## src/rtl/alu_issue_sequencer.sv

```systemverilog
`default_nettype none
// ============================================================================
// Module : alu_issue_sequencer
// Issue/writeback sequencer driving a registered 4-bit ALU from a 4x4 reg file.
// Rev    : 1.0
// ============================================================================
module alu_issue_sequencer #(
  parameter logic [3:0]  DIV0_VALUE = 4'hF,
  parameter int unsigned ERR_STICKY = 1
) (
  input  logic        clock,
  input  logic        reset,
  input  logic        in_valid,
  output logic        in_ready,
  input  logic [11:0] in_instr,
  output logic [3:0]  alu_opcode,
  output logic [3:0]  alu_ain,
  output logic [3:0]  alu_bin,
  input  logic [3:0]  alu_result,
  output logic        wb_valid,
  output logic [1:0]  wb_rd,
  output logic [3:0]  wb_data,
  output logic        err,
  input  logic [1:0]  dbg_addr,
  output logic [3:0]  dbg_data
);

  localparam logic [3:0] c_OP_NOP = 4'h0;
  localparam logic [3:0] c_OP_ADD = 4'h1;
  localparam logic [3:0] c_OP_DIV = 4'h4;
  localparam logic [3:0] c_OP_LDI = 4'h5;

  typedef enum logic [1:0] {
    ST_IDLE  = 2'd0,
    ST_ISSUE = 2'd1,
    ST_WB    = 2'd2,
    ST_LOCAL = 2'd3
  } state_t;

  state_t      state_q, state_d;
  logic [11:0] ir_q, ir_d;
  logic [3:0]  rf_q [4];
  logic        wb_valid_q;
  logic [1:0]  wb_rd_q;
  logic [3:0]  wb_data_q;
  logic        err_q;

  logic        w_rf_we;
  logic [3:0]  w_rf_wd;
  logic        w_err_set;

  logic [3:0]  w_in_op;
  logic [1:0]  w_in_rb;
  logic        w_in_is_alu;
  logic        w_in_div0;

  logic [3:0]  w_ir_op;
  logic [1:0]  w_ir_rd;
  logic [1:0]  w_ir_ra;
  logic [1:0]  w_ir_rb;
  logic [3:0]  w_ir_imm;

  assign w_in_op     = in_instr[11:8];
  assign w_in_rb     = in_instr[3:2];
  assign w_in_is_alu = (w_in_op >= c_OP_ADD) && (w_in_op <= c_OP_DIV);
  // Divisor checked against the register value present at transfer time.
  assign w_in_div0   = (w_in_op == c_OP_DIV) && (rf_q[w_in_rb] == 4'h0);

  assign w_ir_op  = ir_q[11:8];
  assign w_ir_rd  = ir_q[7:6];
  assign w_ir_ra  = ir_q[5:4];
  assign w_ir_rb  = ir_q[3:2];
  assign w_ir_imm = ir_q[3:0];

  assign in_ready = (state_q == ST_IDLE);
  assign wb_valid = wb_valid_q;
  assign wb_rd    = wb_rd_q;
  assign wb_data  = wb_data_q;
  assign err      = err_q;
  assign dbg_data = rf_q[dbg_addr];

  always_comb begin
    state_d    = state_q;
    ir_d       = ir_q;
    alu_opcode = c_OP_NOP;
    alu_ain    = 4'h0;
    alu_bin    = 4'h0;
    w_rf_we    = 1'b0;
    w_rf_wd    = 4'h0;
    w_err_set  = 1'b0;

    case (state_q)
      ST_IDLE: begin
        if (in_valid) begin
          ir_d    = in_instr;
          state_d = (w_in_is_alu && !w_in_div0) ? ST_ISSUE : ST_LOCAL;
        end
      end

      ST_ISSUE: begin
        alu_opcode = w_ir_op;
        alu_ain    = rf_q[w_ir_ra];
        alu_bin    = rf_q[w_ir_rb];
        state_d    = ST_WB;
      end

      // Opcode is NOP here so the ALU holds the result being written back.
      ST_WB: begin
        w_rf_we = 1'b1;
        w_rf_wd = alu_result;
        state_d = ST_IDLE;
      end

      ST_LOCAL: begin
        if (w_ir_op == c_OP_LDI) begin
          w_rf_we = 1'b1;
          w_rf_wd = w_ir_imm;
        end else if (w_ir_op == c_OP_DIV) begin
          w_rf_we   = 1'b1;
          w_rf_wd   = DIV0_VALUE;
          w_err_set = 1'b1;
        end else if (w_ir_op > c_OP_LDI) begin
          w_err_set = 1'b1;
        end
        state_d = ST_IDLE;
      end

      default: state_d = ST_IDLE;
    endcase
  end

  always_ff @(posedge clock or posedge reset) begin
    if (reset) begin
      state_q    <= ST_IDLE;
      ir_q       <= 12'h000;
      wb_valid_q <= 1'b0;
      wb_rd_q    <= 2'd0;
      wb_data_q  <= 4'h0;
      for (int i = 0; i < 4; i++) begin
        rf_q[i] <= 4'h0;
      end
    end else begin
      state_q    <= state_d;
      ir_q       <= ir_d;
      wb_valid_q <= w_rf_we;
      if (w_rf_we) begin
        rf_q[w_ir_rd] <= w_rf_wd;
        wb_rd_q       <= w_ir_rd;
        wb_data_q     <= w_rf_wd;
      end
    end
  end

  generate
    if (ERR_STICKY != 0) begin : g_err_sticky
      always_ff @(posedge clock or posedge reset) begin
        if (reset) begin
          err_q <= 1'b0;
        end else if (w_err_set) begin
          err_q <= 1'b1;
        end
      end
    end else begin : g_err_pulse
      always_ff @(posedge clock or posedge reset) begin
        if (reset) begin
          err_q <= 1'b0;
        end else begin
          err_q <= w_err_set;
        end
      end
    end
  endgenerate

endmodule
`default_nettype wire

```

## config.mk

```make
export PLATFORM = asap7
export DESIGN_NAME = alu_issue_sequencer
export DESIGN_NICKNAME = d
export VERILOG_FILES = /design/src/rtl/alu_issue_sequencer.sv
export SDC_FILE = /design/constraint.sdc
export NUM_CORES = 1
export LEC_CHECK = 0
export CORE_MARGIN = 3
export CORE_UTILIZATION = 40
export CORNER = TC
export DETAILED_ROUTE_END_ITERATION = 8
export DONT_BUFFER_PORTS = 1
export GPL_TIMING_DRIVEN = 0
export PLACE_DENSITY_LB_ADDON = 0.05
export SLEW_MARGIN = 20
export SYNTH_ARGS = -nofsm -noshare
export SYNTH_HDL_FRONTEND = slang
export SYNTH_SLANG_ARGS = --single-unit
```

## constraint.sdc

```tcl
# times in ps, capacitances in fF
create_clock -name clock -period 290 [get_ports clock]
set_input_delay 14.5 -clock clock [delete_from_list [all_inputs] [get_ports clock]]
set_output_delay 14.5 -clock clock [all_outputs]
set_load 1 [all_outputs]
```

## asap7_excerpts/config.mk

```make
# Some lines of asap7/config.mk
# The design's config.mk overrides what is set with ?=.
export DONT_USE_CELLS          = *x1p*_ASAP7* *xp*_ASAP7*
export DONT_USE_CELLS          += SDF* ICG*
export MIN_ROUTING_LAYER       ?= M2
export MIN_CLK_ROUTING_LAYER   ?= M4
export MAX_ROUTING_LAYER       ?= M7
```

## asap7_excerpts/tech.lef

```lef
# Some lines of asap7/lef/asap7_tech_1x_201209.lef
LAYER M1
  TYPE ROUTING ;
  DIRECTION VERTICAL ;
  PITCH 0.036 ;
  WIDTH 0.018 ;
END M1
LAYER M2
  TYPE ROUTING ;
  DIRECTION HORIZONTAL ;
  WIDTH 0.018 ;
  PITCH 0.045 0.036 ;
END M2
LAYER M3
  TYPE ROUTING ;
  DIRECTION VERTICAL ;
  PITCH 0.036 ;
  WIDTH 0.018 ;
END M3
LAYER M4
  TYPE ROUTING ;
  DIRECTION HORIZONTAL ;
  PITCH 0.048 ;
  WIDTH 0.024 ;
END M4
LAYER M5
  TYPE ROUTING ;
  DIRECTION VERTICAL ;
  PITCH 0.048 ;
  WIDTH 0.024 ;
END M5
LAYER M6
  TYPE ROUTING ;
  DIRECTION HORIZONTAL ;
  PITCH 0.064 ;
  WIDTH 0.032 ;
END M6
LAYER M7
  TYPE ROUTING ;
  DIRECTION VERTICAL ;
  PITCH 0.064 ;
  WIDTH 0.032 ;
  TYPE ROUTING ;
  DIRECTION VERTICAL ;
END M7
# Some lines of asap7/lef/asap7sc7p5t_28_R_1x_220121a.lef
SITE asap7sc7p5t
  CLASS CORE ;
  SIZE 0.054 BY 0.270 ;
END asap7sc7p5t
```

## asap7_excerpts/setRC.tcl

```tcl
# Some lines of asap7/setRC.tcl
# kohm/um and fF/um, for estimates until the routed wires are extracted.
set_layer_rc -layer M2 -resistance 4.62311E-02 -capacitance 1.84542E-01
set_layer_rc -layer M3 -resistance 3.63251E-02 -capacitance 1.53955E-01
set_layer_rc -layer M4 -resistance 2.03083E-02 -capacitance 1.89434E-01
set_layer_rc -layer M5 -resistance 1.93005E-02 -capacitance 1.71593E-01
set_layer_rc -layer M6 -resistance 1.18619E-02 -capacitance 1.76146E-01
set_layer_rc -layer M7 -resistance 1.25311E-02 -capacitance 1.47030E-01
set_wire_rc -signal -resistance 3.23151E-02 -capacitance 1.73323E-01
set_wire_rc -clock -resistance 5.13971E-02 -capacitance 1.44549E-01
```

## asap7_excerpts/cells.lib

```liberty
/* Parts of the Liberty data used for synthesis and timing (excerpt, values as in the source).
   Cells: for some kinds of gate, the type with the most total area after synthesis (run 1). Some
   cells of the worst setup path after synthesis (run 1) are included. Some of that path's arcs have
   their delay table, in full. Of an arc's conditions, only those that set its delay on the path are
   kept. Units and nominal conditions, the same in each file, are given once. Other cells,
   attributes and tables are omitted. */
/* asap7/lib/NLDM/asap7sc7p5t_AO_RVT_TT_nldm_211120.lib.gz */
library (asap7sc7p5t_AO_RVT_TT_nldm_211120) {
  delay_model : table_lookup;
  capacitive_load_unit (1,ff);
  leakage_power_unit : "1pW";
  time_unit : "1ps";
  voltage_unit : "1V";
  nom_temperature : 25;
  nom_voltage : 0.7;
  operating_conditions (PVT_0P7V_25C) {
    process : 1;
    temperature : 25;
    voltage : 0.7;
  }
  cell (AO21x1_ASAP7_75t_R) {
    area : 0.08748;
    leakage_power () {
      value : 121.333;
    }
    pin (Y) {
      direction : output;
      function : "(A1 * A2) + (B)";
    }
    pin (A1) {
      direction : input;
      capacitance : 0.556025;
      rise_capacitance : 0.556025;
      fall_capacitance : 0.547479;
    }
    pin (A2) {
      direction : input;
      capacitance : 0.57002;
      rise_capacitance : 0.57002;
      fall_capacitance : 0.56961;
    }
    pin (B) {
      direction : input;
      capacitance : 0.570737;
      rise_capacitance : 0.56451;
      fall_capacitance : 0.570737;
    }
  }
}
/* asap7/lib/NLDM/asap7sc7p5t_OA_RVT_TT_nldm_211120.lib.gz */
library (asap7sc7p5t_OA_RVT_TT_nldm_211120) {
  lu_table_template (delay_template_7x7_x1) {
    variable_1 : input_net_transition;
    variable_2 : total_output_net_capacitance;
  }
  cell (OA21x2_ASAP7_75t_R) {
    area : 0.10206;
    leakage_power () {
      value : 177.822;
    }
    pin (Y) {
      direction : output;
      function : "(A1 * B) + (A2 * B)";
      timing () {
        related_pin : "B";
        timing_sense : positive_unate;
        timing_type : combinational;
        when : "(A1 * !A2)";
        cell_rise (delay_template_7x7_x1) {
          index_1 ("5, 10, 20, 40, 80, 160, 320");
          index_2 ("1.44, 2.88, 5.76, 11.52, 23.04, 46.08, 92.16");
          values ( \
            "21.7928, 25.4705, 31.8497, 43.6419, 66.6094, 112.272, 203.448", \
            "22.9436, 26.6196, 33.0126, 44.8115, 67.7867, 113.45, 204.626", \
            "25.2324, 28.9025, 35.2839, 47.0827, 70.0692, 115.737, 206.917", \
            "29.2952, 33.0099, 39.4472, 51.2875, 74.2873, 119.955, 211.137", \
            "35.3927, 39.2085, 45.718, 57.6294, 80.7269, 126.425, 217.599", \
            "43.9124, 47.909, 54.5765, 66.5786, 89.7647, 135.739, 226.766", \
            "55.1543, 59.5648, 66.5564, 78.8002, 101.9, 147.681, 239.123" \
          );
        }
      }
    }
    pin (A1) {
      direction : input;
      capacitance : 0.554684;
      rise_capacitance : 0.547145;
      fall_capacitance : 0.554684;
    }
    pin (A2) {
      direction : input;
      capacitance : 0.584891;
      rise_capacitance : 0.583924;
      fall_capacitance : 0.584891;
    }
    pin (B) {
      direction : input;
      capacitance : 0.572654;
      rise_capacitance : 0.572654;
      fall_capacitance : 0.565111;
    }
  }
}
/* asap7/lib/NLDM/asap7sc7p5t_SEQ_RVT_TT_nldm_220123.lib */
library (asap7sc7p5t_SEQ_RVT_TT_nldm_220123) {
  cell (DFFASRHQNx1_ASAP7_75t_R) {
    area : 0.37908;
    leakage_power () {
      value : 288.555;
    }
    pin (QN) {
      direction : output;
      function : "IQN";
    }
    pin (CLK) {
      direction : input;
      capacitance : 0.462899;
      rise_capacitance : 0.462899;
      fall_capacitance : 0.461096;
    }
    pin (D) {
      direction : input;
      capacitance : 0.561679;
      rise_capacitance : 0.561679;
      fall_capacitance : 0.558755;
    }
    pin (RESETN) {
      direction : input;
      capacitance : 0.73979;
      rise_capacitance : 0.73979;
      fall_capacitance : 0.737324;
    }
    pin (SETN) {
      direction : input;
      capacitance : 1.07945;
      rise_capacitance : 1.07724;
      fall_capacitance : 1.07945;
    }
    ff (IQN,IQNN) {
      clear : "!SETN";
      clocked_on : "CLK";
      next_state : "!D";
      preset : "!RESETN";
    }
  }
}
/* asap7/lib/NLDM/asap7sc7p5t_SIMPLE_RVT_TT_nldm_211120.lib.gz */
library (asap7sc7p5t_SIMPLE_RVT_TT_nldm_211120) {
  lu_table_template (delay_template_7x7_x1) {
    variable_1 : input_net_transition;
    variable_2 : total_output_net_capacitance;
  }
  cell (NAND2x1_ASAP7_75t_R) {
    area : 0.08748;
    leakage_power () {
      value : 91.2355;
    }
    pin (Y) {
      direction : output;
      function : "(!A) + (!B)";
    }
    pin (A) {
      direction : input;
      capacitance : 0.990183;
      rise_capacitance : 0.990183;
      fall_capacitance : 0.953971;
    }
    pin (B) {
      direction : input;
      capacitance : 0.990331;
      rise_capacitance : 0.988843;
      fall_capacitance : 0.990331;
    }
  }
  cell (OR4x1_ASAP7_75t_R) {
    area : 0.10206;
    pin (Y) {
      direction : output;
      function : "(A) + (B) + (C) + (D)";
      timing () {
        related_pin : "D";
        timing_sense : positive_unate;
        timing_type : combinational;
        cell_fall (delay_template_7x7_x1) {
          index_1 ("5, 10, 20, 40, 80, 160, 320");
          index_2 ("0.72, 1.44, 2.88, 5.76, 11.52, 23.04, 46.08");
          values ( \
            "36.674, 40.7448, 47.3437, 58.3922, 78.1093, 115.792, 190.54", \
            "37.6846, 41.7428, 48.3407, 59.393, 79.099, 116.809, 191.546", \
            "39.549, 43.6281, 50.2253, 61.2706, 80.98, 118.685, 193.412", \
            "42.9612, 47.0284, 53.5922, 64.6341, 84.3385, 122.039, 196.768", \
            "47.8582, 52.0525, 58.8766, 70.0989, 89.9795, 127.712, 202.461", \
            "54.7942, 59.236, 66.3184, 77.8726, 98.0583, 136.125, 210.858", \
            "65.7483, 70.5089, 78.165, 90.1969, 110.737, 148.931, 224.166" \
          );
        }
      }
    }
    pin (A) {
      direction : input;
      capacitance : 0.596175;
      rise_capacitance : 0.596175;
      fall_capacitance : 0.592498;
    }
    pin (B) {
      direction : input;
      capacitance : 0.551855;
      rise_capacitance : 0.541074;
      fall_capacitance : 0.551855;
    }
    pin (C) {
      direction : input;
      capacitance : 0.547777;
      rise_capacitance : 0.537029;
      fall_capacitance : 0.547777;
    }
    pin (D) {
      direction : input;
      capacitance : 0.567232;
      rise_capacitance : 0.554792;
      fall_capacitance : 0.567232;
    }
  }
}
```

The excerpt's cells in the synthesized netlist (run 1)
{"lib_cell": "DFFASRHQNx1", "count": 38, "area_um2": 14.405}
{"lib_cell": "NAND2x1", "count": 49, "area_um2": 4.287}
{"lib_cell": "OA21x2", "count": 39, "area_um2": 3.980}
{"lib_cell": "AO21x1", "count": 21, "area_um2": 1.837}
{"lib_cell": "OR4x1", "count": 5, "area_um2": 0.510}
{"lib_cell": "other types (16)", "count": 98, "area_um2": 8.252}
{"lib_cell": "total", "count": 250, "area_um2": 33.272}

Slew, load and delay along the worst setup path after synthesis (run 1)
Ideal clock, no wire load.
{"block": "synth_launch", "path_type": "register to register", "launch_clock_arrival_ps": 0.0}
{"lib_cell": "DFFASRHQNx1", "arc": "CLK to QN", "edge_in_out": "rise to rise", "input_transition_ps": 0.0, "load_cap_fF": 6.01, "cell_delay_ps": 78.4}
{"lib_cell": "INVx4", "arc": "A to Y", "edge_in_out": "rise to fall", "input_transition_ps": 65.3, "load_cap_fF": 3.71, "cell_delay_ps": 16.8}
{"lib_cell": "OA21x2", "arc": "B to Y", "edge_in_out": "fall to fall", "input_transition_ps": 19.4, "load_cap_fF": 4.39, "cell_delay_ps": 27.8}
{"lib_cell": "OR4x1", "arc": "D to Y", "edge_in_out": "fall to fall", "input_transition_ps": 21.3, "load_cap_fF": 1.20, "cell_delay_ps": 42.5}
{"lib_cell": "BUFx6f", "arc": "A to Y", "edge_in_out": "fall to fall", "input_transition_ps": 17.8, "load_cap_fF": 6.27, "cell_delay_ps": 23.0}
{"lib_cell": "NAND2x1", "arc": "B to Y", "edge_in_out": "fall to rise", "input_transition_ps": 11.9, "load_cap_fF": 0.57, "cell_delay_ps": 10.1}
{"lib_cell": "OA21x2", "arc": "B to Y", "edge_in_out": "rise to rise", "input_transition_ps": 21.5, "load_cap_fF": 0.56, "cell_delay_ps": 23.3}
{"block": "synth_path_end", "t_arrival_ps": 222.0, "required_ps": 271.2, "setup_slack_ps": 49.2}

==> impl_metrics.tcl, run 1 <==
set metrics [dict create \
    cts_made_buffers 5 \
    wl_per_cell_um 2.107 \
    synthTopCellsByArea "DFFASRHQNx1, NAND2x1, OA21x2" \
    power_density_nw_per_um2 21110 \
    cts_sinks 38 \
    r2r_slack_ps 19 \
    grt.total_usage 0.04516 \
    grt_pass1_vias 2344 \
    max_cap_viol_count 0 \
    synth_cell_types 21 \
    nets 359 \
    wl_um 849 \
    cts-resized-gates 0 \
    crit_top_cell "BUFx2" \
    min_period_ps 276.2 \
    core_area_um2 78.38 \
    grt_pass1_wl_um 1305 \
    dp_hpwl_um 646.5 \
    drive_above_1_share 0.3894 \
    relSlewSlack 0.7546 \
    yosys_warnings 1 \
    synth_top_area_cell "DFFASRHQNx1" \
    path_cells "BUFx2, BUFx2, NAND2x1, OA211x2, OA21x2" \
    post-route-period-util 0.9526 \
    cpPeakStageDelay_ps 60 \
    synth_top_area_frac 0.4330 \
    cts.clk_slew.worst_paths_ps 38 \
    clock.fmax_mhz 3620 \
    reg2reg_to "ir_q[7]" \
    port_buffers 0 \
    die_h_um 15.12 \
    drv_slew 0 \
    gp_congestion 0.5416 \
    rsz0062_at_grt "no" \
    skew_ps 5.152 \
    critPathMaxFanout 10 \
    crit_type "reg2out" \
    worst_setup_path_start_kind "register" \
    slowest_stage "DFFASRHQNx1" \
    synth_area_um2 33.27 \
    regToRegStartpoint "state_q[0]" \
    arrival_ps 262 \
    worstMarginPinSlew_ps 78.53 \
    post-cts-setup-buffers 0 \
    netlist_instances 250 \
    tns_ps 0 \
    initial_utilization 0.4245 \
    peakVddDrop_v 0.003806 \
    vias 2576 \
    p_leak_nw 27.44 \
    syn2layout_area_growth_pct 22.96 \
    seq_area_frac_synth 0.4330 \
    cts_buffer_depth 2 \
    die_x_um 15.12 \
    worstRegToRegCells 5 \
    vias_per_cell 6.392 \
    fill_cells 467 \
    avgSynthCellArea_um2 0.1331 \
    cts_root_buf "BUFx2" \
    detail-route-antenna-nets 0 \
    die_area_um2 228.6 \
    hold_ws_ps 7.100 \
    worstPathRequired_ps 276 \
    cts_tree "built" \
    drt_iter0_markers 65 \
    pin_count 46 \
    first_pass_iters 4 \
    grt-ovfl-total 0 \
    outcome "finished, final reports clean" \
    row_count 32 \
    clk_latency_ps 55 \
    grt_max_degree 25 \
    hold_viol 0 \
    cp-end-kind "primary output" \
    synth-seq-cells 38 \
    critPathBufInv 2 \
    crit_family "buffers and inverters" \
    drc_errors 0 \
    setup_viol 0 \
    antenna_cells 0 \
    min_path_type "in2async" \
    h-tree-depth 2 \
]
==> cells in the mapped netlist <==
cell type     n
OR4x1         5
AND4x2        1
OA211x2      21
NAND2x2       1
OA21x2       39
AND2x2        1
OR3x1         4
AND5x1        4
BUFx2         9
NAND2x1      49
BUFx6f        4
AO21x1       21
TIEHIx1       1
INVx1        33
XOR2x2        1
AO32x1        4
INVx4         1
NOR2x1        9
DFFASRHQNx1  38
AND3x1        3
AND2x4        1
==> how the worst max path moves through the flow <==
stage | from | endpoint | slack (ps) | cells past startpoint
5_1_grt | ir_q[5] | alu_ain[2] | 2 | 5
2_1_floorplan | state_q[0] | rf_q[11] | 49 | 6
3_3_place_gp | state_q[0] | rf_q[6] | 37 | 6
4_1_cts | ir_q[3] | alu_bin[2] | 7 | 5
6_report | ir_q[5] | alu_ain[2] | 14 | 5
3_5_place_dp | state_q[0] | rf_q[13] | 36 | 6
==> worst min-delay path, delay by kind of cell <==
family                 cells  cell delay (ps)
buffers and inverters      5               81
==> what timing repair did <==
| item | CTS | global route |
|---|---|---|
| endpoints found under the hold margin | 60 | 0 |
| hold buffers | 44 | 0 |
| setup endpoints to repair | 0 | 1 |
==> per-stage QoR <==
stage | area (um^2) | cells | utilization | worst slack (ps) | total power, mW
after detailed placement | 37.09 | 352 | 0.4732 | 35.55 | 0.7574
final | 40.91 | 403 | 0.5219 | 13.76 | 0.8636
after floorplan | 34.89 | 287 | - | 49.18 | 0.6961
after global placement | 36.76 | 351 | 0.4689 | 37.24 | 0.7536
after global routing | 40.91 | 403 | 0.5219 | 2.146 | 0.9021
after CTS | 40.98 | 404 | 0.5229 | 6.946 | 0.8700
==> kinds of logic (layout without fill, tap and decap cells) <==
family          count (synthesis)  count (layout)  synth area share
other cells                     1              38          0.001315
xor+xnor                        1               1          0.004820
buf+inv                        47              99           0.08326
flops                          38              38            0.4330
compound gates                 85              85            0.2625
simple gates                   78              78            0.2152
==> cell usage in the layout (no fill, tap or decap), types with 3 or more instances in the layout <==
master,n
BUFx2,57
NAND2x1,49
OA21x2,39
DFFASRHQNx1,38
TIEHIx1,38
INVx1,32
AO21x1,21
OA211x2,21
NOR2x1,9
OR4x1,5
OR3x1,4
AO32x1,4
BUFx6f,4
AND5x1,4
AND3x1,3
==> state kept, by name (all words and copies together) (netlist names) <==
name,count
err,1
ir_q,12
rf_q,16
state_q,2
wb_data,4
wb_rd,2
wb_valid,1
==> layout make-up <==
type	instances	area [um^2]	area share
Multi-Input combinational cell	164	16.05	0.3924
Sequential cell	38	14.41	0.3521
Timing Repair Buffer	45	3.528	0.08624
Tap cell	64	1.866	0.04562
Tie cell	38	1.662	0.04063
Inverter	34	1.545	0.03778
Buffer	12	1.166	0.02851
Clock buffer	6	0.5395	0.01319
Clock inverter	2	0.1458	0.003564
==> per-layer routing <==
metal	GRT usage	wire length, um	up-vias
M4	0.02370	97	26
M5	0.01622	41	0
M3	0.08370	388	139
M7	0	0	-
M6	0	0	0
M1	-	-	984
M2	0.09702	322	1427
==> power breakdown <==
group	leakage [nW]	internal, mW	switching (mW)
logic	19.8	0.232	0.194
registers	6.89	0.259	0.0931
clock network	0.733	0.0320	0.0542
Power figures use the tool's default switching activity.
==> run 2, diff against run 1 <==
Settings changed: CORE_MARGIN 3 to 2.5.
==> run 2 against run 1 <==
Die area is 13% lower. Worst hold slack better by 0.071 ps. Fmax is 0.94% higher. Clock skew is 1.0 ps higher. First-iteration DRC count is 23% higher. Sequential power hardly changed. Cell area is 0.32% higher. Combinational power hardly changed. Final cell count is 0.25% higher. Non-clock buffer count is 1 lower. Largest cell class unchanged. Largest power group unchanged.
==> impl_metrics.tcl, run 2 (synthesized netlist as in run 1, its figures left out) <==
set metrics [dict create \
    regMostFlops "rf_q" \
    port_buffers 0 \
    pin_count 46 \
    tns_ps 0 \
    syn2layout_area_growth_pct 23.36 \
    fin_area_um2 41.04 \
    worst_setup_path_start_kind "register" \
    largest_reg_flops 16 \
    arrival_ps 313 \
    wl_m4_um 73 \
    grt_max_degree 26 \
    vias 2587 \
    die_h_um 14.12 \
    fill_cells 457 \
    die_area_um2 199.4 \
    cts_root_buf "BUFx2" \
    drc_errors 0 \
    grt_pass1_wl_um 1304 \
    grt-ovfl-total 0 \
    layout_commonest_cell "BUFx2" \
    first_pass_iters 2 \
    wl_per_cell_um 2.057 \
    crit_type "reg2reg" \
    wl_m3_um 399 \
    rsz0062_at_grt "no" \
    dp_hpwl_um 626.4 \
    post-cts-setup-buffers 0 \
    grt_pass1_vias 2482 \
    multi_input_area_um2 16.05 \
    vias_per_cell 6.403 \
    row_count 33 \
    final_cells 404 \
    hold_viol 0 \
    relSlewSlack 0.7458 \
    placed_cell_area_um2 37.15 \
    die_x_um 14.12 \
    worstPathRequired_ps 329 \
    peakVddDrop_v 0.004520 \
    nets 358 \
    power_uw 873.1 \
    drt_iter0_markers 80 \
    cp-end-kind "register" \
    clock.fmax_mhz 3654 \
    core_area_um2 80.83 \
    min_period_ps 273.7 \
    cts_buffer_depth 2 \
    post-route-period-util 0.9437 \
    min_path_type "in2async" \
    mostFrequentLayoutCells "BUFx2, NAND2x1, OA21x2, DFFASRHQNx1, TIEHIx1" \
    outcome "finished, final reports clean" \
    p_leak_nw 27.62 \
    skew_ps 6.155 \
    drive_above_1_share 0.3876 \
    wl_um 831 \
    detail-route-antenna-nets 0 \
    finalCoreUtilization 0.5078 \
    antenna_cells 0 \
    cts_sinks 38 \
    drt-m2-wl_um 321 \
    dpl.cell_count 354 \
    cts_tree "built" \
    critPathMaxFanout 10 \
    cts_made_buffers 5 \
    worstMarginPinSlew_ps 81.33 \
    max_cap_viol_count 0 \
    setup_viol 0 \
    ff_latch_area_um2 14.41 \
    h-tree-depth 2 \
    drv_slew 0 \
    cts.clk_slew.worst_paths_ps 35 \
    grt.total_usage 0.05189 \
    gp_congestion 0.5453 \
    clk_latency_ps 54 \
    power_density_nw_per_um2 21270 \
    initial_utilization 0.4116 \
]
[run 2: path summary, 6_finish.rpt]
check | start | endpoint | slack, ps | cells after the start
max | state_q[0] | ir_q[3] | 16 | 5
min | reset | wb_rd[1] | 7 | 5
max reg2reg | state_q[0] | ir_q[3] | 16 | 5
min reg2reg | err | err | 70 | 2
max in group asynchronous | reset | ir_q[2] | 246 | 5
min in group clock | in_instr[4] | ir_q[4] | 9 | 4
[run 2: layout make-up]
type                       count  area share
multi-input combinational    164      0.3911
sequential                    38      0.3510
timing repair buffer          45     0.08597
tap                           66     0.04689
tie                           38     0.04050
inverter                      34     0.03766
buffer                        11     0.02664
clock buffer                   7     0.01812
clock inverter                 1    0.002131
[run 2: metal layers]
metal | part of all wire | vias up | GRT usage
M6 | 0 | 0 | 0
M3 | 0.48 | 136 | 0.1051
M1 | - | 982 | -
M2 | 0.39 | 1438 | 0.1116
M7 | 0 | - | 0
M5 | 0.045 | 0 | 0.01411
M4 | 0.088 | 31 | 0.02107
[run 2: what timing repair did]
item,4_1_cts,5_1_grt
resized for setup,0,0
endpoints found under the hold margin,55,0
setup endpoints to repair,0,2
hold buffers,44,0
[run 2: report_power, final]
part | internal (mW) | total, mW | switching (mW)
registers | 0.259 | 0.352 | 0.0933
logic | 0.230 | 0.423 | 0.192
clock network | 0.0451 | 0.0980 | 0.0529
[run 2: stage by stage]
| stage | setup WS [ps] | hold slack (ps) |
|---|---|---|
| 6_report | 16.33 | 7.172 |
| 5_1_grt | 3.949 | 4.013 |
| 4_1_cts | 4.883 | 5.740 |
| 3_5_place_dp | 35.37 | 13.42 |
| 3_3_place_gp | 36.59 | 25.32 |
| 2_1_floorplan | 49.18 | 25.17 |
[run 2: worst max-delay path, cell delays in order (launching register included)]
cell and delay (ps):
DFFASRHQNx1 93, AND2x4 41, NAND2x2 31, BUFx2 45, OA21x2 29, BUFx2 17
==> run 3, diff against run 2 <==
Settings changed: CELL_PAD_IN_SITES_DETAIL_PLACEMENT set to 1, CELL_PAD_IN_SITES_GLOBAL_PLACEMENT set to 1, HOLD_SLACK_MARGIN set to 8.0, SLEW_MARGIN 20 to unset.
==> run 3 against run 2 <==
Final cell count rose by 0.50%. Non-clock buffer count increased by 3. Worst hold slack gained 4.0 ps. Via count increased by 0.77%. Worst setup slack lost 4.7 ps. Cell area down 0.36%. Routed wire length rose by 6.3%. Global-route usage up 0.23 points. Die area did not move. Register-to-register slack worse by 5 ps. Sequential share of layout area rose by 0.13 points. Core utilization decreased by 0.18 points.
==> impl_metrics.tcl, run 3 (synthesized netlist as in run 1, its figures left out) <==
set metrics [dict create \
    peakVddDrop_v 0.003953 \
    relSlewSlack 0.7317 \
    cts_made_buffers 5 \
    crit_family "flip-flops" \
    cp.depth 5 \
    worstRegToRegCells 5 \
    slowest_stage "DFFASRHQNx1" \
    first_pass_iters 2 \
    cts.clk_slew.worst_paths_ps 37 \
    post-route-period-util 0.9598 \
    vias_per_cell 6.421 \
    cts_buffer_depth 2 \
    hold_viol 0 \
    gp_congestion 0.5734 \
    h-tree-depth 2 \
    drv_slew 0 \
    grt_max_degree 17 \
    detail-route-antenna-nets 0 \
    multi_input_area_um2 16.05 \
    setup_viol 0 \
    rsz0062_at_grt "no" \
    crit_top_cell "BUFx2" \
    row_count 33 \
    wl_um 883 \
    core_area_um2 80.83 \
    finalCoreUtilization 0.5060 \
    p_int_uw 513.7 \
    antenna_cells 0 \
    power_density_nw_per_um2 20880 \
    final_cells 406 \
    dp_hpwl_um 668.4 \
    grt-ovfl-total 0 \
    min_path_type "in2reg" \
    drt_iter0_markers 72 \
    grt_pass1_wl_um 1353 \
    cpPeakStageDelay_ps 94 \
    switching_share 0.3983 \
    worst_setup_path_start_kind "register" \
    critPathBufInv 2 \
    worstPathRequired_ps 327 \
    clock.fmax_mhz 3593 \
    cts_tree "built" \
    placed_cell_area_um2 37.16 \
    initial_utilization 0.4116 \
    largest_reg_flops 16 \
    skew_ps 5.044 \
    vias 2607 \
    cp-end-kind "register" \
    comb_power_share 0.502 \
    ff_latch_area_um2 14.41 \
    p_sw_uw 340.1 \
    outcome "finished, final reports clean" \
    min_period_ps 278.3 \
    crit_type "reg2reg" \
    layout_commonest_cell "BUFx2" \
    clockPowerShare 0.087 \
    drc_errors 0 \
    pin_count 46 \
    die_area_um2 199.4 \
    fill_cells 598 \
    drive_above_1_share 0.3882 \
    nets 361 \
    power_frac_seq 0.411 \
    p_leak_nw 27.26 \
    worstHoldPathCells 4 \
    fin_area_um2 40.90 \
    port_buffers 0 \
    clk_latency_ps 53 \
    critPathMaxFanout 10 \
    cts_root_buf "BUFx2" \
    die_x_um 14.12 \
    grt_pass1_vias 2478 \
    arrival_ps 316 \
    max_cap_viol_count 0 \
    grt.total_usage 0.05416 \
    die_h_um 14.12 \
    cts_sinks 38 \
    syn2layout_area_growth_pct 22.92 \
    path_cells "AND2x4, NAND2x2, BUFx2, OA21x2, BUFx2" \
    wl_per_cell_um 2.175 \
    hold_ws_ps 11.15 \
    regMostFlops "rf_q" \
    post-cts-setup-buffers 0 \
    mostFrequentLayoutCells "BUFx2, NAND2x1, OA21x2, DFFASRHQNx1, TIEHIx1" \
    worstMarginPinSlew_ps 85.86 \
    dpl.cell_count 355 \
    tns_ps 0 \
]
## run 3: final timing paths
path	from	end	slack (ps)
setup / recovery	state_q[0]	ir_q[3]	12
hold / removal	in_instr[6]	ir_q[6]	11
setup reg to reg	state_q[0]	ir_q[3]	12
hold reg to reg	err	err	70
max in group asynchronous	reset	rf_q[15]	241
min in group asynchronous	reset	ir_q[0]	19
## run 3: worst reg2reg max path: stages, from the launching register on
cell         delay (ps)
DFFASRHQNx1          94
AND2x4               42
NAND2x2              32
BUFx2                48
OA21x2               31
BUFx2                17
## run 3: through the flow
stage,setup slack (ps),total power [mW]
2_1_floorplan,49.18,0.6961
3_3_place_gp,34.31,0.7540
3_5_place_dp,33.12,0.7594
4_1_cts,1.003,0.8602
5_1_grt,2.082,0.8925
6_report,11.67,0.8538
## run 3: timing repair
action,in CTS,in global routing
setup endpoints to repair,0,1
resized for setup,0,0
hold buffers,44,1
hold endpoints to repair,71,1
## run 3: power by group through the flow
stage / combinational [mW] / clock [mW] / sequential [mW]
finish: 0.429 / 0.0742 / 0.351
global route: 0.455 / 0.0799 / 0.358
CTS: 0.434 / 0.0758 / 0.350
detailed placement: 0.403 / 0 / 0.356
global placement: 0.398 / 0 / 0.356
floorplan: 0.359 / 0 / 0.337
## run 3: layout make-up
type / instances / share of cell area
buffer: 12 / 0.02852
clock buffer: 6 / 0.01070
clock inverter: 1 / 0.002139
inverter: 34 / 0.03743
multi-input combinational: 164 / 0.3925
sequential: 38 / 0.3522
tap: 66 / 0.04706
tie: 38 / 0.04064
timing repair buffer: 47 / 0.08877
## run 3: per-layer routing
metal	vias to the layer above	global-route usage	wire (um)
M6	0	0	0
M7	-	0	0
M5	0	0.01677	47
M2	1478	0.1228	355
M1	987	-	-
M4	36	0.01886	65
M3	106	0.1053	415
